This run uses the IHP SG13G2 PDK with a modified .lib file. The gates' delay, capacitance and power values were changed, so the results differ from those of the original IHP SG13G2. The other PDK files (.lef, .gds, wire RC) are unchanged.

--- src/rtl/stack_control_unit_if.sv ---
// Control-unit <-> datapath/memory signal bundle for the 16-bit stack processor.
// master: the control unit; slave: the datapath and memory side.
interface stack_control_unit_if;
  logic [5:0]  opcode;
  logic        memory_ready;
  logic        cmd_w;
  logic        R1_w;
  logic        R2_w;
  logic        SR_w;
  logic        PC_w;
  logic        SR_inc;
  logic        PC_inc;
  logic [1:0]  SR_incc;
  logic [1:0]  PC_incc;
  logic [2:0]  ALU_func;
  logic [1:0]  addr_sel;
  logic [1:0]  data_sel;
  logic        memory_w;
  logic        error;
  logic [15:0] addr;

  modport master (
    input  opcode, memory_ready,
    output cmd_w, R1_w, R2_w, SR_w, PC_w, SR_inc, PC_inc, SR_incc, PC_incc,
           ALU_func, addr_sel, data_sel, memory_w, error, addr
  );

  modport slave (
    output opcode, memory_ready,
    input  cmd_w, R1_w, R2_w, SR_w, PC_w, SR_inc, PC_inc, SR_incc, PC_incc,
           ALU_func, addr_sel, data_sel, memory_w, error, addr
  );
endinterface

--- src/rtl/stack_control_unit.sv ---
// Microsequenced control unit: fetch, decode, per-opcode micro-op table, memory token handshake.
// Optional: define CU_ILLEGAL_TRAP_EN to trap illegal opcodes into HALT with a sticky error flag.
module stack_control_unit #(
  parameter int GUARD_CYCLES = 2,
  parameter int SR_PUSH_DIR  = 1
) (
  input  logic                 clk,
  input  logic                 reset,
  stack_control_unit_if.master bus
);

  localparam logic [1:0] SEL_PC    = 2'b00;
  localparam logic [1:0] SEL_SR    = 2'b01;
  localparam logic [1:0] SEL_R1    = 2'b10;
  localparam logic [1:0] DS_R1     = 2'b00;
  localparam logic [1:0] DS_ALU    = 2'b10;
  localparam logic [1:0] PUSH_CODE = (SR_PUSH_DIR != 0) ? 2'b01 : 2'b00;
  localparam logic [1:0] POP_CODE  = (SR_PUSH_DIR != 0) ? 2'b00 : 2'b01;
  localparam logic [5:0] OP_HALT   = 6'h06;
  localparam logic [7:0] GUARD_LOAD = (GUARD_CYCLES > 0) ? 8'(GUARD_CYCLES - 1) : 8'd0;

  typedef enum logic [2:0] {
    ST_REQ, ST_GUARD, ST_WAIT, ST_DECODE, ST_SRADJ, ST_PCW, ST_HALT
  } state_t;

  typedef enum logic [1:0] {UK_ACC, UK_SRADJ, UK_PCW, UK_END} ukind_t;

  typedef struct packed {
    ukind_t     kind;
    logic [1:0] sel;
    logic       wr;
    logic [1:0] dsel;
    logic       alu;
    logic       cmd_w;
    logic       r1_w;
    logic       r2_w;
    logic       pc_inc;
    logic       push;
  } uop_t;

  function automatic uop_t u_end();
    uop_t u;
    u = '0;
    u.kind = UK_END;
    return u;
  endfunction

  function automatic uop_t u_rd(logic [1:0] sel, logic r1, logic r2, logic pc_inc);
    uop_t u;
    u = '0;
    u.kind   = UK_ACC;
    u.sel    = sel;
    u.r1_w   = r1;
    u.r2_w   = r2;
    u.pc_inc = pc_inc;
    return u;
  endfunction

  function automatic uop_t u_wr(logic [1:0] dsel, logic alu);
    uop_t u;
    u = '0;
    u.kind = UK_ACC;
    u.sel  = SEL_SR;
    u.wr   = 1'b1;
    u.dsel = dsel;
    u.alu  = alu;
    return u;
  endfunction

  function automatic uop_t u_adj(logic push);
    uop_t u;
    u = '0;
    u.kind = UK_SRADJ;
    u.push = push;
    return u;
  endfunction

  function automatic uop_t u_pcw();
    uop_t u;
    u = '0;
    u.kind = UK_PCW;
    return u;
  endfunction

  // Micro-program: element `step` of the sequence for `op`; UK_END closes the instruction.
  function automatic uop_t uop_at(logic fetch, logic [5:0] op, logic [2:0] step);
    uop_t u;
    u = u_end();
    if (fetch) begin
      u = u_rd(SEL_PC, 1'b0, 1'b0, 1'b1);
      u.cmd_w = 1'b1;
    end else begin
      case (op)
        6'h01: case (step)
          3'd0:    u = u_rd(SEL_PC, 1'b1, 1'b0, 1'b1);
          3'd1:    u = u_adj(1'b1);
          3'd2:    u = u_wr(DS_R1, 1'b0);
          default: u = u_end();
        endcase
        6'h02: case (step)
          3'd0:    u = u_rd(SEL_SR, 1'b1, 1'b0, 1'b0);
          3'd1:    u = u_adj(1'b0);
          default: u = u_end();
        endcase
        6'h03: case (step)
          3'd0:    u = u_rd(SEL_SR, 1'b1, 1'b0, 1'b0);
          3'd1:    u = u_adj(1'b1);
          3'd2:    u = u_wr(DS_R1, 1'b0);
          default: u = u_end();
        endcase
        6'h04: case (step)
          3'd0:    u = u_rd(SEL_SR, 1'b1, 1'b0, 1'b0);
          3'd1:    u = u_adj(1'b0);
          3'd2:    u = u_pcw();
          default: u = u_end();
        endcase
        6'h05: case (step)
          3'd0:    u = u_rd(SEL_SR, 1'b1, 1'b0, 1'b0);
          3'd1:    u = u_rd(SEL_R1, 1'b1, 1'b0, 1'b0);
          3'd2:    u = u_wr(DS_R1, 1'b0);
          default: u = u_end();
        endcase
        6'h08, 6'h09, 6'h0A, 6'h0B, 6'h0C, 6'h0D, 6'h0E, 6'h0F: case (step)
          3'd0:    u = u_rd(SEL_SR, 1'b0, 1'b1, 1'b0);
          3'd1:    u = u_adj(1'b0);
          3'd2:    u = u_rd(SEL_SR, 1'b1, 1'b0, 1'b0);
          3'd3:    u = u_wr(DS_ALU, 1'b1);
          default: u = u_end();
        endcase
        default: u = u_end();
      endcase
    end
    return u;
  endfunction

  function automatic state_t entry_state(ukind_t k);
    case (k)
      UK_SRADJ: return ST_SRADJ;
      UK_PCW:   return ST_PCW;
      default:  return ST_REQ;
    endcase
  endfunction

`ifdef CU_ILLEGAL_TRAP_EN
  function automatic logic is_legal(logic [5:0] op);
    return ((op[5:3] == 3'b000) && (op != 6'h07)) || (op[5:3] == 3'b001);
  endfunction
`endif

  state_t      state_q, state_n;
  logic        fetch_q, fetch_n;
  logic [2:0]  step_q, step_n;
  logic [5:0]  op_q, op_n;
  logic [7:0]  gcnt_q, gcnt_n;
  logic [15:0] addr_q, addr_n;
  logic        advance;
  uop_t        cur, nxt, dec;
`ifdef CU_ILLEGAL_TRAP_EN
  logic        err_q, err_n;
`endif

  assign cur = uop_at(fetch_q, op_q, step_q);
  assign nxt = uop_at(1'b0, op_q, step_q + 3'd1);
  assign dec = uop_at(1'b0, bus.opcode, 3'd0);
  assign bus.addr = addr_q;
`ifdef CU_ILLEGAL_TRAP_EN
  assign bus.error = err_q;
`else
  assign bus.error = 1'b0;
`endif

  always_comb begin
    state_n = state_q;
    fetch_n = fetch_q;
    step_n  = step_q;
    op_n    = op_q;
    gcnt_n  = gcnt_q;
    addr_n  = addr_q;
    advance = 1'b0;
`ifdef CU_ILLEGAL_TRAP_EN
    err_n   = err_q;
`endif
    bus.cmd_w    = 1'b0;
    bus.R1_w     = 1'b0;
    bus.R2_w     = 1'b0;
    bus.SR_w     = 1'b0;
    bus.PC_w     = 1'b0;
    bus.SR_inc   = 1'b0;
    bus.PC_inc   = 1'b0;
    bus.SR_incc  = 2'b00;
    bus.PC_incc  = 2'b00;
    bus.ALU_func = 3'b000;
    bus.addr_sel = SEL_PC;
    bus.data_sel = DS_R1;
    bus.memory_w = 1'b0;

    // Access selects stay frozen from REQ through WAIT.
    if ((state_q == ST_REQ) || (state_q == ST_GUARD) || (state_q == ST_WAIT)) begin
      bus.addr_sel = (cur.sel == 2'b11) ? SEL_PC : cur.sel;
      bus.data_sel = cur.dsel;
      bus.memory_w = cur.wr;
      bus.ALU_func = cur.alu ? op_q[2:0] : 3'b000;
    end

    case (state_q)
      ST_REQ: begin
        addr_n  = addr_q + 16'd1;
        gcnt_n  = GUARD_LOAD;
        state_n = (GUARD_CYCLES == 0) ? ST_WAIT : ST_GUARD;
      end
      ST_GUARD: begin
        if (gcnt_q == 8'd0) state_n = ST_WAIT;
        else                gcnt_n  = gcnt_q - 8'd1;
      end
      ST_WAIT: begin
        if (bus.memory_ready) begin
          bus.cmd_w  = cur.cmd_w;
          bus.R1_w   = cur.r1_w;
          bus.R2_w   = cur.r2_w;
          bus.PC_inc = cur.pc_inc;
          if (fetch_q) state_n = ST_DECODE;
          else         advance = 1'b1;
        end
      end
      ST_DECODE: begin
        op_n    = bus.opcode;
        fetch_n = 1'b0;
        step_n  = 3'd0;
        if (bus.opcode == OP_HALT) begin
          state_n = ST_HALT;
        end
`ifdef CU_ILLEGAL_TRAP_EN
        else if (!is_legal(bus.opcode)) begin
          err_n   = 1'b1;
          state_n = ST_HALT;
        end
`endif
        else begin
          state_n = entry_state(dec.kind);
          fetch_n = (dec.kind == UK_END);
        end
      end
      ST_SRADJ: begin
        bus.SR_inc  = 1'b1;
        bus.SR_incc = cur.push ? PUSH_CODE : POP_CODE;
        advance     = 1'b1;
      end
      ST_PCW: begin
        bus.PC_w = 1'b1;
        advance  = 1'b1;
      end
      default: ;
    endcase

    // Step to the next micro-op; the end marker rolls straight into the next fetch.
    if (advance) begin
      state_n = entry_state(nxt.kind);
      fetch_n = (nxt.kind == UK_END);
      step_n  = (nxt.kind == UK_END) ? 3'd0 : step_q + 3'd1;
    end
  end

  always_ff @(posedge clk) begin
    if (reset) begin
      state_q <= ST_REQ;
      fetch_q <= 1'b1;
      step_q  <= 3'd0;
      gcnt_q  <= 8'd0;
      addr_q  <= 16'd0;
    end else begin
      state_q <= state_n;
      fetch_q <= fetch_n;
      step_q  <= step_n;
      gcnt_q  <= gcnt_n;
      addr_q  <= addr_n;
    end
    op_q <= op_n;
  end

`ifdef CU_ILLEGAL_TRAP_EN
  always_ff @(posedge clk) begin
    if (reset) err_q <= 1'b0;
    else       err_q <= err_n;
  end
`endif

endmodule

--- src/flat_wrapper.sv ---
// flat-port wrapper written by rule: the top's interface ports become plain ports
module stack_control_unit_flat 
#(
  parameter int GUARD_CYCLES = 2,
  parameter int SR_PUSH_DIR  = 1
)
  (clk, reset, bus_opcode, bus_memory_ready, bus_cmd_w, bus_R1_w, bus_R2_w, bus_SR_w, bus_PC_w, bus_SR_inc, bus_PC_inc, bus_SR_incc, bus_PC_incc, bus_ALU_func, bus_addr_sel, bus_data_sel, bus_memory_w, bus_error, bus_addr);
  stack_control_unit_if bus_i ();
  input  logic clk;
  input  logic reset;
  input wire logic [$bits(bus_i.opcode)-1:0] bus_opcode;
  input wire logic [$bits(bus_i.memory_ready)-1:0] bus_memory_ready;
  output wire logic [$bits(bus_i.cmd_w)-1:0] bus_cmd_w;
  output wire logic [$bits(bus_i.R1_w)-1:0] bus_R1_w;
  output wire logic [$bits(bus_i.R2_w)-1:0] bus_R2_w;
  output wire logic [$bits(bus_i.SR_w)-1:0] bus_SR_w;
  output wire logic [$bits(bus_i.PC_w)-1:0] bus_PC_w;
  output wire logic [$bits(bus_i.SR_inc)-1:0] bus_SR_inc;
  output wire logic [$bits(bus_i.PC_inc)-1:0] bus_PC_inc;
  output wire logic [$bits(bus_i.SR_incc)-1:0] bus_SR_incc;
  output wire logic [$bits(bus_i.PC_incc)-1:0] bus_PC_incc;
  output wire logic [$bits(bus_i.ALU_func)-1:0] bus_ALU_func;
  output wire logic [$bits(bus_i.addr_sel)-1:0] bus_addr_sel;
  output wire logic [$bits(bus_i.data_sel)-1:0] bus_data_sel;
  output wire logic [$bits(bus_i.memory_w)-1:0] bus_memory_w;
  output wire logic [$bits(bus_i.error)-1:0] bus_error;
  output wire logic [$bits(bus_i.addr)-1:0] bus_addr;
  assign bus_i.opcode = bus_opcode;
  assign bus_i.memory_ready = bus_memory_ready;
  assign bus_cmd_w = bus_i.cmd_w;
  assign bus_R1_w = bus_i.R1_w;
  assign bus_R2_w = bus_i.R2_w;
  assign bus_SR_w = bus_i.SR_w;
  assign bus_PC_w = bus_i.PC_w;
  assign bus_SR_inc = bus_i.SR_inc;
  assign bus_PC_inc = bus_i.PC_inc;
  assign bus_SR_incc = bus_i.SR_incc;
  assign bus_PC_incc = bus_i.PC_incc;
  assign bus_ALU_func = bus_i.ALU_func;
  assign bus_addr_sel = bus_i.addr_sel;
  assign bus_data_sel = bus_i.data_sel;
  assign bus_memory_w = bus_i.memory_w;
  assign bus_error = bus_i.error;
  assign bus_addr = bus_i.addr;
  stack_control_unit #(.GUARD_CYCLES(GUARD_CYCLES), .SR_PUSH_DIR(SR_PUSH_DIR)) u_core (.clk(clk), .reset(reset), .bus(bus_i));
endmodule
--- config.mk ---
export PLATFORM = ihp-sg13g2
export DESIGN_NAME = stack_control_unit_flat
export DESIGN_NICKNAME = d
export VERILOG_FILES = /design/src/rtl/stack_control_unit_if.sv /design/src/rtl/stack_control_unit.sv /design/src/flat_wrapper.sv
export SDC_FILE = /design/constraint.sdc
export NUM_CORES = 1
export LEC_CHECK = 0
export BUFFER_PORTS_ARGS = -buffer_cell sg13g2_buf_2
export CAP_MARGIN = 40
export CORE_ASPECT_RATIO = 1.4
export CORE_UTILIZATION = 56
export CTS_CLUSTER_DIAMETER = 100
export CTS_CLUSTER_SIZE = 8
export DETAILED_ROUTE_END_ITERATION = 16
export LIB_FILES = /design/modified/sg13g2_stdcell_typ_1p20V_25C.lib
export PLACE_DENSITY = 0.88
export SKIP_LAST_GASP = 1
export SYNTH_ARGS = -nofsm -noshare
export SYNTH_HDL_FRONTEND = slang
export SYNTH_SLANG_ARGS = --single-unit
--- constraint.sdc ---
create_clock -name clk -period 2 [get_ports clk]
set_clock_uncertainty 0.1 [all_clocks]
set_input_delay 0.2 -clock clk [delete_from_list [all_inputs] [get_ports clk]]
set_output_delay 0.2 -clock clk [all_outputs]
set_load 0.01 [all_outputs]
--- ihp-sg13g2_excerpts/config.mk ---
# Some lines of ihp-sg13g2/config.mk
# The design's config.mk overrides what is set with ?=.
export DONT_USE_CELLS += \
sg13g2_lgcp_1 \
sg13g2_sighold \
sg13g2_slgcp_1 \
sg13g2_dfrbp_2
export IO_PLACER_V ?= Metal2
export IO_PLACER_H ?= Metal3
export CORE_MARGIN ?= 17.5
export PLACE_DENSITY ?= 0.65
export MIN_ROUTING_LAYER    ?= Metal2
export MAX_ROUTING_LAYER    ?= Metal5
--- ihp-sg13g2_excerpts/tech.lef ---
# Some lines of ihp-sg13g2/lef/sg13g2_tech.lef
LAYER Metal2
  TYPE ROUTING ;
  DIRECTION VERTICAL ;
  PITCH 0.48 ;
  WIDTH 0.20 ;
END Metal2
LAYER Metal3
  TYPE ROUTING ;
  DIRECTION HORIZONTAL ;
  PITCH 0.42 ;
  WIDTH 0.20 ;
END Metal3
LAYER Metal4
  TYPE ROUTING ;
  DIRECTION VERTICAL ;
  PITCH 0.48 ;
  WIDTH 0.20 ;
END Metal4
LAYER Metal5
  TYPE ROUTING ;
  DIRECTION HORIZONTAL ;
  PITCH 0.42 ;
  WIDTH 0.20 ;
END Metal5
# Some lines of ihp-sg13g2/lef/sg13g2_stdcell.lef
SITE CoreSite
  CLASS CORE ;
  SIZE 0.48 BY 3.78 ;
END CoreSite
--- ihp-sg13g2_excerpts/setRC.tcl ---
# Some lines of ihp-sg13g2/setRC.tcl
# kohm/um and pF/um, for estimates until the routed wires are extracted.
set_layer_rc -layer Metal2 -resistance 2.53519E-03 -capacitance 1.69121E-04
set_layer_rc -layer Metal3 -resistance 1.54329E-03 -capacitance 1.82832E-04
set_layer_rc -layer Metal4 -resistance 6.31424E-04 -capacitance 1.66454E-04
set_layer_rc -layer Metal5 -resistance 6.84051E-04 -capacitance 8.57431E-05
set_wire_rc -signal -resistance 2.07259E-03 -capacitance 1.73072E-04
set_wire_rc -clock -resistance 2.48603E-03 -capacitance 1.44812E-04
--- ihp-sg13g2_excerpts/modified/cells.lib ---
/* modified .lib: these are not the original PDK's values */
/* Excerpt of the modified library that the flow read. It holds, for a selection of cell families,
   the type with the most instances after synthesis (run 1). It also covers part of the worst setup
   path after synthesis (run 1). Some of that path's arcs have their delay table, with only the
   index points near the path's slews and loads. Further tables are examples, with their first few
   index points only. Other cells, attributes and tables are omitted. */
/* /design/modified/sg13g2_stdcell_typ_1p20V_25C.lib (modified) */
library (sg13g2_stdcell_typ_1p20V_25C) {
  delay_model : table_lookup;
  capacitive_load_unit (1,pf);
  leakage_power_unit : "1pW";
  time_unit : "1ns";
  voltage_unit : "1V";
  nom_voltage : 1.2;
  power_lut_template (POWER_7x7ds1) {
    variable_1 : input_transition_time;
    variable_2 : total_output_net_capacitance;
  }
  lu_table_template (TIMING_DELAY_7x7ds1) {
    variable_1 : input_net_transition;
    variable_2 : total_output_net_capacitance;
  }
  power_lut_template (passive_POWER_7x1ds1) {
    variable_1 : input_transition_time;
  }
  cell (sg13g2_a21oi_1) {
    area : 9.072;
    cell_leakage_power : 225.52;
    pin (Y) {
      direction : "output";
      function : "!((A1*A2)+B1)";
      timing () {
        related_pin : "A2";
        timing_sense : negative_unate;
        timing_type : combinational;
        cell_rise (TIMING_DELAY_7x7ds1) {
          index_1 ("0.0186, 0.0966");
          index_2 ("0.001, 0.0234");
          values ( \
            "0.0884623, 0.300186", \
            "0.13383, 0.353616" \
          );
        }
      }
    }
    pin (A1) {
      direction : "input";
      capacitance : 0.00262211;
    }
    pin (A2) {
      direction : "input";
      capacitance : 0.00265306;
    }
    pin (B1) {
      direction : "input";
      capacitance : 0.00250411;
    }
  }
  cell (sg13g2_a21oi_2) {
    area : 14.5152;
    pin (Y) {
      direction : "output";
      function : "!((A1*A2)+B1)";
      timing () {
        related_pin : "A2";
        timing_sense : negative_unate;
        timing_type : combinational;
        cell_rise (TIMING_DELAY_7x7ds1) {
          index_1 ("0.0966, 0.174");
          index_2 ("0.001, 0.0468, 0.078");
          values ( \
            "0.126463, 0.352358, 0.497994", \
            "0.152202, 0.397173, 0.544298" \
          );
        }
      }
    }
    pin (A1) {
      direction : "input";
      capacitance : 0.00505734;
    }
    pin (A2) {
      direction : "input";
      capacitance : 0.00528984;
    }
    pin (B1) {
      direction : "input";
      capacitance : 0.0049069;
    }
  }
  cell (sg13g2_and2_1) {
    area : 9.072;
    cell_leakage_power : 173.389;
    pin (X) {
      direction : "output";
      function : "(A*B)";
      timing () {
        related_pin : "A";
        timing_sense : positive_unate;
        timing_type : combinational;
        cell_rise (TIMING_DELAY_7x7ds1) {
          index_1 ("0.0186, 0.0966, 0.174");
          index_2 ("0.001, 0.0234");
          values ( \
            "0.0709383, 0.144538", \
            "0.105381, 0.180022", \
            "0.127984, 0.203509" \
          );
        }
      }
    }
    pin (A) {
      direction : "input";
      capacitance : 0.00277139;
    }
    pin (B) {
      direction : "input";
      capacitance : 0.00276437;
    }
  }
  cell (sg13g2_buf_1) {
    area : 7.2576;
    cell_leakage_power : 111.42;
    pin (X) {
      direction : "output";
      function : "A";
      timing () {
        related_pin : "A";
        timing_sense : positive_unate;
        timing_type : combinational;
        cell_rise (TIMING_DELAY_7x7ds1) {
          index_1 ("0.0186, 0.0966");
          index_2 ("0.001, 0.0234");
          values ( \
            "0.0462218, 0.107243", \
            "0.0771661, 0.138782" \
          );
        }
      }
    }
    pin (A) {
      direction : "input";
      capacitance : 0.00201442;
    }
  }
  cell (sg13g2_dfrbpq_1) {
    area : 48.9888;
    cell_leakage_power : 699.407;
    pin (Q) {
      direction : "output";
      function : "IQ";
      timing () {
        related_pin : "CLK";
        timing_sense : non_unate;
        timing_type : rising_edge;
        cell_fall (TIMING_DELAY_7x7ds1) {
          index_1 ("0.0186, 0.0966");
          index_2 ("0.001, 0.0234");
          values ( \
            "0.259199, 0.351318", \
            "0.322382, 0.414713" \
          );
        }
      }
    }
    pin (CLK) {
      direction : "input";
      capacitance : 0.00216035;
      internal_power () {
        rise_power (passive_POWER_7x1ds1) {
          index_1 ("0.0186, 0.0966, 0.174");
          values ( \
            "0.0132562, 0.0127926, 0.0128243" \
          );
        }
      }
    }
    pin (D) {
      direction : "input";
      capacitance : 0.0011073;
    }
    pin (RESET_B) {
      direction : "input";
      capacitance : 0.00396759;
    }
    ff (IQ,IQN) {
      clear : "RESET_B'";
      clocked_on : "CLK";
      next_state : "D";
    }
  }
  cell (sg13g2_inv_1) {
    area : 5.4432;
    cell_leakage_power : 127.266;
    pin (Y) {
      direction : "output";
      function : "!(A)";
      timing () {
        related_pin : "A";
        timing_sense : negative_unate;
        timing_type : combinational;
        cell_rise (TIMING_DELAY_7x7ds1) {
          index_1 ("0.0186, 0.0966");
          index_2 ("0.001, 0.0234, 0.039");
          values ( \
            "0.03496, 0.144325, 0.217833", \
            "0.0677168, 0.216544, 0.292981" \
          );
        }
      }
    }
    pin (A) {
      direction : "input";
      capacitance : 0.00321154;
    }
  }
  cell (sg13g2_mux2_1) {
    area : 18.144;
    cell_leakage_power : 322.704;
    pin (X) {
      direction : "output";
      function : "(!S*A0)+(S*A1)";
      timing () {
        related_pin : "A0";
        timing_sense : positive_unate;
        timing_type : combinational;
        cell_rise (TIMING_DELAY_7x7ds1) {
          index_1 ("0.0186, 0.0966, 0.174");
          index_2 ("0.001, 0.0234");
          values ( \
            "0.0894269, 0.169364", \
            "0.129626, 0.209939", \
            "0.156981, 0.238305" \
          );
        }
      }
    }
    pin (A0) {
      direction : "input";
      capacitance : 0.00291958;
    }
    pin (A1) {
      direction : "input";
      capacitance : 0.00302884;
    }
    pin (S) {
      direction : "input";
      capacitance : 0.00530283;
    }
  }
  cell (sg13g2_nand2_1) {
    area : 7.2576;
    cell_leakage_power : 150.304;
    pin (Y) {
      direction : "output";
      function : "!(A*B)";
      timing () {
        related_pin : "A";
        timing_sense : negative_unate;
        timing_type : combinational;
        cell_rise (TIMING_DELAY_7x7ds1) {
          index_1 ("0.0186, 0.0966, 0.174");
          index_2 ("0.001, 0.0234, 0.039");
          values ( \
            "0.0220365, 0.0842545, 0.126193", \
            "0.0423944, 0.125628, 0.169062", \
            "0.0525539, 0.158409, 0.207031" \
          );
        }
      }
      internal_power () {
        related_pin : "B";
        rise_power (POWER_7x7ds1) {
          index_1 ("0.0186, 0.0966, 0.174");
          index_2 ("0.001, 0.0234, 0.039");
          values ( \
            "0.00234014, 0.00251714, 0.00248753", \
            "0.00215713, 0.00235383, 0.00236007", \
            "0.0022967, 0.00227985, 0.00232437" \
          );
        }
      }
    }
    pin (A) {
      direction : "input";
      capacitance : 0.0023376;
    }
    pin (B) {
      direction : "input";
      capacitance : 0.00241228;
    }
  }
  cell (sg13g2_nor2_1) {
    area : 7.2576;
    cell_leakage_power : 97.0205;
    pin (Y) {
      direction : "output";
      function : "!(A+B)";
      timing () {
        related_pin : "A";
        timing_sense : negative_unate;
        timing_type : combinational;
        cell_rise (TIMING_DELAY_7x7ds1) {
          index_1 ("0.0186, 0.0966, 0.174");
          index_2 ("0.001, 0.0234, 0.039");
          values ( \
            "0.0478206, 0.197125, 0.299473", \
            "0.0747961, 0.232606, 0.335298", \
            "0.0894535, 0.263563, 0.367566" \
          );
        }
      }
      internal_power () {
        related_pin : "B";
        rise_power (POWER_7x7ds1) {
          index_1 ("0.0186, 0.0966, 0.174");
          index_2 ("0.001, 0.0234");
          values ( \
            "0.00279114, 0.00331319", \
            "0.0026869, 0.0029967", \
            "0.00287945, 0.00296906" \
          );
        }
      }
    }
    pin (A) {
      direction : "input";
      capacitance : 0.0031319;
    }
    pin (B) {
      direction : "input";
      capacitance : 0.00300663;
    }
  }
  cell (sg13g2_o21ai_1) {
    area : 9.072;
    cell_leakage_power : 160.833;
    pin (Y) {
      direction : "output";
      function : "!((A1+A2)*B1)";
      timing () {
        related_pin : "A1";
        timing_sense : negative_unate;
        timing_type : combinational;
        cell_fall (TIMING_DELAY_7x7ds1) {
          index_1 ("0.0186, 0.0966, 0.174");
          index_2 ("0.001, 0.0234");
          values ( \
            "0.0704409, 0.214904", \
            "0.111283, 0.268364", \
            "0.136627, 0.313573" \
          );
        }
      }
    }
    pin (A1) {
      direction : "input";
      capacitance : 0.00340527;
    }
    pin (A2) {
      direction : "input";
      capacitance : 0.00337401;
    }
    pin (B1) {
      direction : "input";
      capacitance : 0.00324173;
    }
  }
  cell (sg13g2_or2_1) {
    area : 9.072;
    cell_leakage_power : 172.343;
    pin (X) {
      direction : "output";
      function : "(A+B)";
    }
    pin (A) {
      direction : "input";
      capacitance : 0.00246875;
    }
    pin (B) {
      direction : "input";
      capacitance : 0.00229712;
    }
  }
  cell (sg13g2_or4_1) {
    area : 14.5152;
    pin (X) {
      direction : "output";
      function : "(A+B+C+D)";
      timing () {
        related_pin : "A";
        timing_sense : positive_unate;
        timing_type : combinational;
        cell_fall (TIMING_DELAY_7x7ds1) {
          index_1 ("0.0186, 0.0966");
          index_2 ("0.001, 0.0234");
          values ( \
            "0.268308, 0.39354", \
            "0.306014, 0.431217" \
          );
        }
      }
      timing () {
        related_pin : "C";
        timing_sense : positive_unate;
        timing_type : combinational;
        cell_fall (TIMING_DELAY_7x7ds1) {
          index_1 ("0.0186, 0.0966");
          index_2 ("0.001, 0.0234, 0.039");
          values ( \
            "0.239383, 0.364143, 0.424328", \
            "0.276286, 0.401966, 0.461906" \
          );
        }
      }
    }
    pin (A) {
      direction : "input";
      capacitance : 0.00258785;
    }
    pin (B) {
      direction : "input";
      capacitance : 0.00249715;
    }
    pin (C) {
      direction : "input";
      capacitance : 0.00246439;
    }
    pin (D) {
      direction : "input";
      capacitance : 0.00238229;
    }
  }
  cell (sg13g2_tiehi) {
    area : 7.2576;
    cell_leakage_power : 109.745;
    pin (L_HI) {
      direction : "output";
      function : "1";
    }
  }
  cell (sg13g2_xnor2_1) {
    area : 14.5152;
    cell_leakage_power : 296.046;
    pin (Y) {
      direction : "output";
      function : "!(A^B)";
      timing () {
        related_pin : "A";
        timing_sense : non_unate;
        timing_type : combinational;
        cell_rise (TIMING_DELAY_7x7ds1) {
          index_1 ("0.0186, 0.0966");
          index_2 ("0.001, 0.0234, 0.039");
          values ( \
            "0.0679951, 0.233019, 0.345434", \
            "0.102422, 0.273229, 0.386099" \
          );
        }
      }
    }
    pin (A) {
      direction : "input";
      capacitance : 0.00517205;
    }
    pin (B) {
      direction : "input";
      capacitance : 0.00468125;
    }
  }
}
The following results are with the modified .lib, not the original.
# --- Cells and area after synthesis (run 1), for the excerpt's cell types ---
synth_cells_by_type:
  columns: ["cell", "count", "area_um2"]
  rows:
  - ["nor2_1", 45, 326.6]
  - ["dfrbpq_1", 36, 1763.6]
  - ["nand2_1", 25, 181.4]
  - ["buf_1", 13, 94.3]
  - ["xnor2_1", 12, 174.2]
  - ["a21oi_1", 12, 108.9]
  - ["and2_1", 11, 99.8]
  - ["o21ai_1", 11, 99.8]
  - ["inv_1", 9, 49.0]
  - ["mux2_1", 6, 108.9]
  - ["or2_1", 5, 45.4]
  - ["or4_1", 3, 43.5]
  - ["a21oi_2", 1, 14.5]
  - ["tiehi", 1, 7.3]
  - ["types not in the excerpt (20)", 86, 997.8]
  - ["total", 276, 4114.9]

# --- Cell delays on the worst setup path before layout (run 1) ---
# OpenSTA, ideal clock, no wires.
synth_path_start:
  kind: "register -> register"
  launch_clock_arrival_ns: 0.0000
synth_path_arcs:
  columns: ["cell", "pins", "edge_in_out", "input_transition_ns", "fanout", "load_cap_pF", "arc_delay_ns", "out_arrival_ns"]
  rows:
  - ["dfrbpq_1", "CLK to Q", "rise to fall", 0.0000, 5, 0.0146, 0.3000, 0.3000]
  - ["or4_1", "A to X", "fall to fall", 0.0898, 3, 0.0082, 0.3428, 0.6427]
  - ["or4_1", "C to X", "fall to fall", 0.0844, 4, 0.0126, 0.3352, 0.9780]
  - ["a21oi_2", "A2 to Y", "fall to rise", 0.1045, 3, 0.0094, 0.1707, 1.1487]
  - ["o21ai_1", "A1 to Y", "rise to fall", 0.1200, 1, 0.0026, 0.1307, 1.2794]
  - ["a21oi_1", "A2 to Y", "fall to rise", 0.0710, 1, 0.0011, 0.1199, 1.3993]
synth_path_end:
  arrival_ns: 1.3993
  required_ns: 1.6803
  slack_ns: 0.2810

The following results are with the modified .lib, not the original.
==> results.cfg, run 1 <==
[outcome]
outcome = finished clean

[worst_setup_path]
crit_start = u_core.step_q[0]
criticalPathCategory = reg -> out
r2r_slack_ns = 0.14
critPathArrivalTime_ns = 1.59
worstReg2RegEnd = u_core.gcnt_q[1]
reg2reg_depth = 5
cp.required_ns = 1.70
start_kind = flip-flop
worstPathMaxFanout = 8
regToRegStartpoint = u_core.gcnt_q[0]
endpoint_kind = output pin

[power_and_ir_drop]
p_per_area_mw_per_mm2 = 547
power.switching_uw = 706
cellLeakagePower_nw = 267
ir_drop_uv = 9000
sw_frac_of_total_pct = 26.5
p_total_mw = 2.66
p_int_mw = 1.96
p_comb_share_pct = 32.1
pwr-share-clk_pct = 11.0
p_seq_share_pct = 57.0

[finish]
n_fill_cell = 364
utilization_pct = 68.8
drive_above_1_share_pct = 15.9
fin_nets = 378
antenna_cells = 0
area_growth_pct = 18.3

[detailed_routing]
drc = 0
num_vias = 2095
viasPerCell = 5.65
dr.pass1.iters = 4
dr_wl_metal3_mm = 2.90
wl_per_cell_um = 20.1
wl_metal2_mm = 4.04
wl_mm = 7.44
drtIter0Drc = 142
postRouteAntennaNets = 0
wl_metal4_um = 498

[global_route]
grt-ovfl-total = 0
grt_max_degree = 9
track_usage_pct = 7.66
grt_pass1_vias = 2092
antenna_found_initial = 0
grt_pass1_wl_mm = 12.4

[floorplan]
nWellTaps = 0
die_h_um = 136
die_area_mm2 = 0.0147
rows = 26
ioPinCount = 45
dieWidth_um = 107
core_area_mm2 = 0.00708
start_util_pct = 58.2

[clock_network]
post-cts-setup-buffers = 0
clock-sinks = 36
clk_path_buf_depth = 2
clk_pin_slew_ns = 0.03
cts_tree = done
insertion_delay_ns = 0.19
root_buffer = buf_4
hold_buffers = 0
cts_buffers = 9
htreeDepth = 3

[synthesis]
yosysMostFrequentCell = nor2_1
ys_ff_latch = 36
synth_area_leaders = dfrbpq_1, nor2_1, nand2_1, xnor2_1, nor3_1
yosysSeqAreaShare_pct = 42.9
synth_cell_type_count = 34
synth_flop_cell = dfrbpq_1
yosysWarnings = 1
synthCells = 276
synth_area_per_cell_um2 = 14.9
yosysTopAreaCell = dfrbpq_1
synth_top_area_share_pct = 42.9
synth_common_cells = nor2_1, dfrbpq_1, nand2_1
synth_area_mm2 = 0.00412

[timing]
finalWorstSetupSlack_ns = 0.114
finalMaxSlewViolations = 0
relSlewSlack_pct = 88.0
hold_violations = 0
tns_ns = 0
rsz0062_at_grt = true
fin_crit_sh_pct = 94.3
fin_crit_ns = 1.89
tightestPinTransition_ns = 0.302
drv_fanout = 0
timing.fmax_mhz = 530
setup_viol = 0

[worst_hold_path]
min_path_type = in -> reg
whs_path_depth = 2
holdPathEnd = u_core.gcnt_q[2]
min_from = reset

[placed_design]
portBuffers = 38
gp_congestion = 0.561
dp_worst_setup_slack_ns = 0.161
dpl.hpwl_mm = 6.08

[flow_run]
cap_violations = 0
==> registers in the layout, indices dropped and copies added, names as in the netlist <==
signal	count
u_core.bus.addr	16
u_core.fetch_q	1
u_core.gcnt_q	8
u_core.op_q	6
u_core.state_q	3
u_core.step_q	2
==> logic make-up after synthesis <==
group | share of synthesized area [%]
xor+xnor | 6.00
flops | 42.9
other cells | 0.353
compound gates | 9.74
simple gates | 31.7
buf+inv | 6.75
mux | 2.65
==> per-stage QoR <==
| step | hold WS (ns) | cell area (um^2) | instances |
|---|---|---|---|
| after global routing | 0.0898 | 4870 | 371 |
| after floorplan | 0.241 | 4410 | 316 |
| after CTS | 0.0943 | 4860 | 371 |
| after global placement | 0.304 | 4690 | 358 |
| final | 0.102 | 4870 | 371 |
| after detailed placement | 0.312 | 4690 | 358 |
==> routing by layer <==
metal	vias to the layer above	share of wire [%]	track usage, %
Metal5	-	0.013	0
Metal4	2	6.7	0.660
Metal3	79	39	10.7
Metal2	913	54	20.5
Metal1	1101	-	-
==> cell type report <==
| cell class | instances | area [um^2] | share of cell area, % |
|---|---|---|---|
| clock buffers | 13 | 167 | 3.43 |
| multi-input cells | 210 | 2060 | 42.4 |
| tie cells | 42 | 305 | 6.26 |
| flip-flops and latches | 36 | 1770 | 36.3 |
| repair buffers | 61 | 515 | 10.6 |
| inverters | 9 | 49.0 | 1.01 |
==> layout by cell type (no fill, tap or decap), types with 2 or more instances in the layout <==
| cell type | count |
|---|---|
| xnor2_1 | 12 |
| nand2b_1 | 9 |
| mux2_1 | 6 |
| nor2_1 | 44 |
| xor2_1 | 5 |
| or2_1 | 5 |
| and3_1 | 2 |
| or4_1 | 3 |
| a221oi_1 | 4 |
| buf_2 | 44 |
| buf_4 | 9 |
| nor3_1 | 13 |
| nand3_1 | 8 |
| and2_1 | 11 |
| buf_1 | 21 |
| tiehi | 36 |
| o21ai_1 | 11 |
| a21oi_1 | 12 |
| dfrbpq_1 | 35 |
| nor2b_1 | 8 |
| inv_1 | 9 |
| nand3b_1 | 4 |
| a22oi_1 | 4 |
| a21o_1 | 6 |
| nand2_1 | 25 |
| nor4_1 | 6 |
| nand4_1 | 6 |
| tielo | 6 |
==> power groups by stage <==
stage	clock network, mW	logic, mW	registers [mW]
2_1_floorplan	0	0.695	1.50
3_3_place_gp	0	0.825	1.52
3_5_place_dp	0	0.840	1.52
4_1_cts	0.304	0.844	1.51
5_1_grt	0.337	0.952	1.53
6_report	0.292	0.854	1.52
==> worst max path at each step <==
| stage | end | slack, ns |
|---|---|---|
| 6_report | bus_R1_w | 0.11 |
| 5_1_grt | u_core.gcnt_q[3] | -0.01 |
| 4_1_cts | bus_R1_w | 0.09 |
| 3_5_place_dp | u_core.gcnt_q[1] | 0.16 |
| 3_3_place_gp | u_core.gcnt_q[1] | 0.21 |
| 2_1_floorplan | u_core.gcnt_q[1] | 0.28 |
==> critical path: stages, from the launching register on <==
cell and delay (ns):
dfrbpq_1 0.43, nand2b_1 0.20, or4_1 0.32, or2_1 0.20, a21oi_1 0.14, buf_2 0.11
==> what timing repair did <==
item / in CTS / in global routing
endpoints found under the hold margin: 0 / 0
endpoints found under the setup margin: 0 / 6
gates resized for setup: 0 / 3
Note: power is estimated with default switching activity, not from simulation.
==> run 2: changes to the inputs <==
--- a/config.mk
+++ b/config.mk
@@ -10,2 +10,3 @@
 export CORE_ASPECT_RATIO = 1.4
+export CORE_MARGIN = 20
 export CORE_UTILIZATION = 56
--- a/constraint.sdc
+++ b/constraint.sdc
@@ -4,2 +4,2 @@
 set_output_delay 0.2 -clock clk [all_outputs]
-set_load 0.01 [all_outputs]
+set_load 0.02 [all_outputs]
The following results are with the modified .lib, not the original.
==> run 2 against run 1 <==
  * Combinational power up 2%
  * Register-to-register slack worse by 0.04 ns
  * Core utilization up 0.077 points
  * Via count down 0.81%
  * Critical path depth unchanged
  * Clock-buffer cell count unchanged
  * Fmax down 0.50%
  * Setup slack worse by 0.0095 ns
  * Critical path type is now reg -> reg
  * Largest cell class unchanged
==> results.cfg, run 2 (same netlist as run 1, synthesis figures left out) <==
[detailed_routing]
postRouteAntennaNets = 0
drc = 0
wl_mm = 7.62
dr.pass1.iters = 4
num_vias = 2078
viasPerCell = 5.59
drtIter0Drc = 100
wl_per_cell_um = 20.5

[clock_network]
clock-sinks = 36
root_buffer = buf_4
cts_buffers = 9
insertion_delay_ns = 0.20
cts_tree = done
htreeDepth = 3
clk_path_buf_depth = 2
clk_pin_slew_ns = 0.03
hold_buffers = 0

[global_route]
grt_max_degree = 9
antenna_found_initial = 0
grt_pass1_vias = 1977
grt_pass1_wl_mm = 12.1
grt-ovfl-total = 0
track_usage_pct = 6.95

[finish]
antenna_cells = 0
regArea_mm2 = 0.00177
n_fill_cell = 357
area_growth_pct = 18.4
multi_input_comb_area_mm2 = 0.00206
drive_above_1_share_pct = 15.6
final_cell_mix = nor2_1, buf_2, tiehi
largest_reg_flops = 16
stdcell_count = 372
fin_nets = 379
final_common_cell = nor2_1

[worst_setup_path]
cpMostUsedCell = or4_1
critPathArrivalTime_ns = 1.76
worstReg2RegEnd = u_core.gcnt_q[1]
cpMaxStageDelayCell = or4_1
criticalPathCategory = reg -> reg
max_stage_delay_ns = 0.37
reg2reg_depth = 5
start_kind = flip-flop
worstPathMaxFanout = 5
crit_start = u_core.gcnt_q[0]
endpoint_kind = flip-flop
critPathTopFamily = simple AND/OR/NAND/NOR gates
regToRegStartpoint = u_core.gcnt_q[0]
cp.required_ns = 1.87
path_cells = or4_1 > or4_1 > a21oi_2 > o21ai_1 > a21oi_1
critPathBufInv = 0
r2r_slack_ns = 0.10

[floorplan]
nWellTaps = 0
core_area_mm2 = 0.00708
die_h_um = 141
start_util_pct = 58.2
rows = 26
dieWidth_um = 112
die_area_mm2 = 0.0159
ioPinCount = 45

[placed_design]
portBuffers = 38
gp_congestion = 0.537
dpl.hpwl_mm = 6.17
dp_cells = 358

[power_and_ir_drop]
ir_drop_uv = 9280
cellLeakagePower_nw = 266
p_per_area_mw_per_mm2 = 550
p_int_mw = 1.96
power.switching_uw = 723
pwr-share-clk_pct = 10.8
sw_frac_of_total_pct = 27.0
p_comb_share_pct = 32.3
p_seq_share_pct = 56.9

[flow_run]
cap_violations = 0

[timing]
relSlewSlack_pct = 87.7
drv_fanout = 0
hold_violations = 0
tns_ns = 0
fin_crit_sh_pct = 94.8
fin_crit_ns = 1.90
tightestPinTransition_ns = 0.308
timing.fmax_mhz = 528
setup_viol = 0
finalMaxSlewViolations = 0
rsz0062_at_grt = false

[worst_hold_path]
min_from = bus_opcode[4]
whs_path_depth = 2
holdPathEnd = u_core.op_q[4]
min_path_type = in -> reg

[outcome]
outcome = finished clean
## run 2: cell count changes in the layout (fill, tap and decap cells not counted)
cell,previous run,this run
dfrbpq_1,35,34
buf_1,21,23
buf_2,44,43
and4_2,1,0
and4_1,0,1
dfrbpq_2,1,2
## run 2: power groups by stage
stage,Sequential (mW),Clock (mW),Combinational [mW]
floorplan,1.51,0,0.705
global placement,1.52,0,0.840
detailed placement,1.53,0,0.855
CTS,1.52,0.303,0.860
global route,1.54,0.326,0.965
finish,1.52,0.290,0.867
## run 2: final cells by class
| class | instances | area share [%] |
|---|---|---|
| timing repair buffer | 62 | 10.7 |
| multi-input combinational | 210 | 42.3 |
| sequential | 36 | 36.3 |
| clock buffer | 13 | 3.43 |
| tie | 42 | 6.26 |
| inverter | 9 | 1.01 |
## run 2: timing repair
action / in CTS / in global routing
setup endpoints to repair: 0 / 2
resized for setup: 0 / 3
setup buffers: 0 / 1
## run 2: per-layer routing
metal	GRT usage [%]	wire length (um)	vias up
Metal2	20.0	4250	903
Metal4	0.215	360	0
Metal3	9.09	3010	70
Metal1	-	-	1105
Metal5	0	0	-
## run 2: per-stage QoR
stage	power, mW	instance area (um^2)	hold slack (ns)	utilization (%)	setup slack [ns]
floorplan	2.21	4410	0.241	-	0.281
global placement	2.36	4690	0.345	66.3	0.200
detailed placement	2.38	4690	0.344	66.3	0.157
CTS	2.68	4860	0.131	68.6	0.0429
global route	2.83	4870	0.120	68.8	0.00149
finish	2.68	4870	0.140	68.8	0.105
## run 2: worst register-to-register path, stage delays in order, from the launching register on
cell      delay, ns
dfrbpq_1       0.35
or4_1          0.37
or4_1          0.36
a21oi_2        0.20
o21ai_1        0.15
a21oi_1        0.14
## run 2: worst max path at each step
stage	to	slack, ns	depth (start not counted)
2_1_floorplan	u_core.gcnt_q[1]	0.28	5
3_3_place_gp	u_core.gcnt_q[3]	0.20	5
3_5_place_dp	u_core.gcnt_q[1]	0.16	5
4_1_cts	bus_R1_w	0.04	6
5_1_grt	u_core.gcnt_q[1]	0.001	5
6_report	u_core.gcnt_q[1]	0.10	5
==> run 3: changes to the inputs <==
- PLACE_DENSITY: 0.88 -> 0.83
The following results are with the modified .lib, not the original.
==> run 3 against run 2 <==
  * Sequential cell count unchanged
  * Hold slack lost 0.066 ns
  * Register-to-register slack better by 0.02 ns
  * Design area about the same
  * Core utilization is 0.051 points higher
  * Fmax grew 0.89%
  * Largest cell class unchanged
  * Sequential power barely moved
==> results.cfg, run 3 (same netlist as run 1, synthesis figures left out) <==
[finish]
multi_input_comb_area_mm2 = 0.00206
n_fill_cell = 361
antenna_cells = 0
drive_above_1_share_pct = 15.3
regArea_mm2 = 0.00177
largest_reg_flops = 16
stdcell_count = 373
utilization_pct = 68.9
final_cell_mix = nor2_1, buf_2, tiehi
final_common_cell = nor2_1
fin_nets = 380
area_growth_pct = 18.5

[clock_network]
clk_path_buf_depth = 2
clock-sinks = 36
hold_buffers = 0
cts_tree = done
insertion_delay_ns = 0.20
clk_pin_slew_ns = 0.04
root_buffer = buf_4
htreeDepth = 3
cts_buffers = 9

[floorplan]
die_area_mm2 = 0.0159
core_area_mm2 = 0.00708
rows = 26
start_util_pct = 58.2
nWellTaps = 0
ioPinCount = 45
dieWidth_um = 112
die_h_um = 141

[timing]
fin_crit_ns = 1.88
finalWorstSetupSlack_ns = 0.122
tightestPinTransition_ns = 0.355
setup_viol = 0
tns_ns = 0
drv_fanout = 0
relSlewSlack_pct = 85.9
timing.fmax_mhz = 532
rsz0062_at_grt = false
hold_violations = 0
finalMaxSlewViolations = 0
fin_crit_sh_pct = 93.9

[worst_setup_path]
cpMaxStageDelayCell = dfrbpq_1
start_kind = flip-flop
criticalPathCategory = reg -> out
endpoint_kind = output pin
cpMostUsedCell = buf_2
cp.required_ns = 1.70
path_cells = buf_2 > buf_2 > nand2_1 > or4_1 > or2_1 > a21oi_1 > buf_2
worstPathMaxFanout = 7
critPathArrivalTime_ns = 1.58
max_stage_delay_ns = 0.30

[detailed_routing]
dr.pass1.iters = 4
wl_mm = 7.61
num_vias = 2031
drc = 0
viasPerCell = 5.45
postRouteAntennaNets = 0
wl_per_cell_um = 20.4
drtIter0Drc = 165

[worst_hold_path]
min_path_type = in -> reg

[placed_design]
dpl.hpwl_mm = 6.13
gp_congestion = 0.501
dp_worst_setup_slack_ns = 0.147
dp_cells = 359
portBuffers = 38

[global_route]
grt_pass1_wl_mm = 12.1
metal3_usage_pct = 9.14
grt_pass1_vias = 2027
antenna_found_initial = 0
metal4_usage_pct = 0
grt_max_degree = 9
use_metal2_pct = 20.0
grt-ovfl-total = 0
track_usage_pct = 6.93
grt-busiest-layer = Metal2

[power_and_ir_drop]
cellLeakagePower_nw = 267
p_per_area_mw_per_mm2 = 547
ir_drop_uv = 5530
p_total_mw = 2.67

[flow_run]
cap_violations = 0

[outcome]
outcome = finished clean
## run 3: cell count changes in the layout (fill, tap and decap cells not counted)
| cell | change |
|---|---|
| dfrbpq_2 | -1 |
| dfrbpq_1 | +1 |
| nor2_1 | +1 |
| nor2_2 | -1 |
| buf_2 | +1 |
## run 3: routing by layer
| layer | wire length [um] | part of all wire [%] |
|---|---|---|
| Metal2 | 4460 | 59 |
| Metal3 | 2930 | 39 |
| Metal4 | 214 | 2.8 |
| Metal5 | 0 | 0 |
## run 3: worst paths after layout
check / slack, ns / from / cells after the start / endpoint
max reg2reg: 0.12 / u_core.gcnt_q[0] / 5 / u_core.gcnt_q[1]
max: 0.12 / u_core.op_q[0] / 7 / bus_R1_w
min reg2reg: 0.38 / u_core.gcnt_q[7] / 2 / u_core.gcnt_q[7]
min: 0.07 / reset / 2 / u_core.gcnt_q[2]
## run 3: per-stage QoR
stage          instance area [um^2]  hold slack (ns)
4_1_cts                        4860           0.0721
3_5_place_dp                   4700            0.288
2_1_floorplan                  4410            0.241
3_3_place_gp                   4700            0.282
5_1_grt                        4880           0.0698
6_report                       4880           0.0738
## run 3: critical path: cells and delay by family (launching register included)
| kind | cells | cell delay [ns] |
|---|---|---|
| flip-flops | 1 | 0.30 |
| buffers and inverters | 3 | 0.34 |
| AND/OR/NAND/NOR | 3 | 0.59 |
| AO/OA/AOI/OAI | 1 | 0.15 |
## run 3: repair_timing
action | CTS | global route
setup buffers | 0 | 1
gates resized for setup | 0 | 2
endpoints found under the setup margin | 0 | 1
## run 3: area by class of cell
cell class	instances	share of cell area (%)
Tie cell	42	6.25
Multi-Input combinational cell	210	42.2
Inverter	9	1.00
Sequential cell	36	36.2
Timing Repair Buffer	63	10.9
Clock buffer	13	3.42
## run 3: report_power, final
part | total, mW | internal, mW | switching (mW)
Sequential | 1.51 | 1.42 | 0.0895
Combinational | 0.860 | 0.389 | 0.471
Clock | 0.297 | 0.148 | 0.149
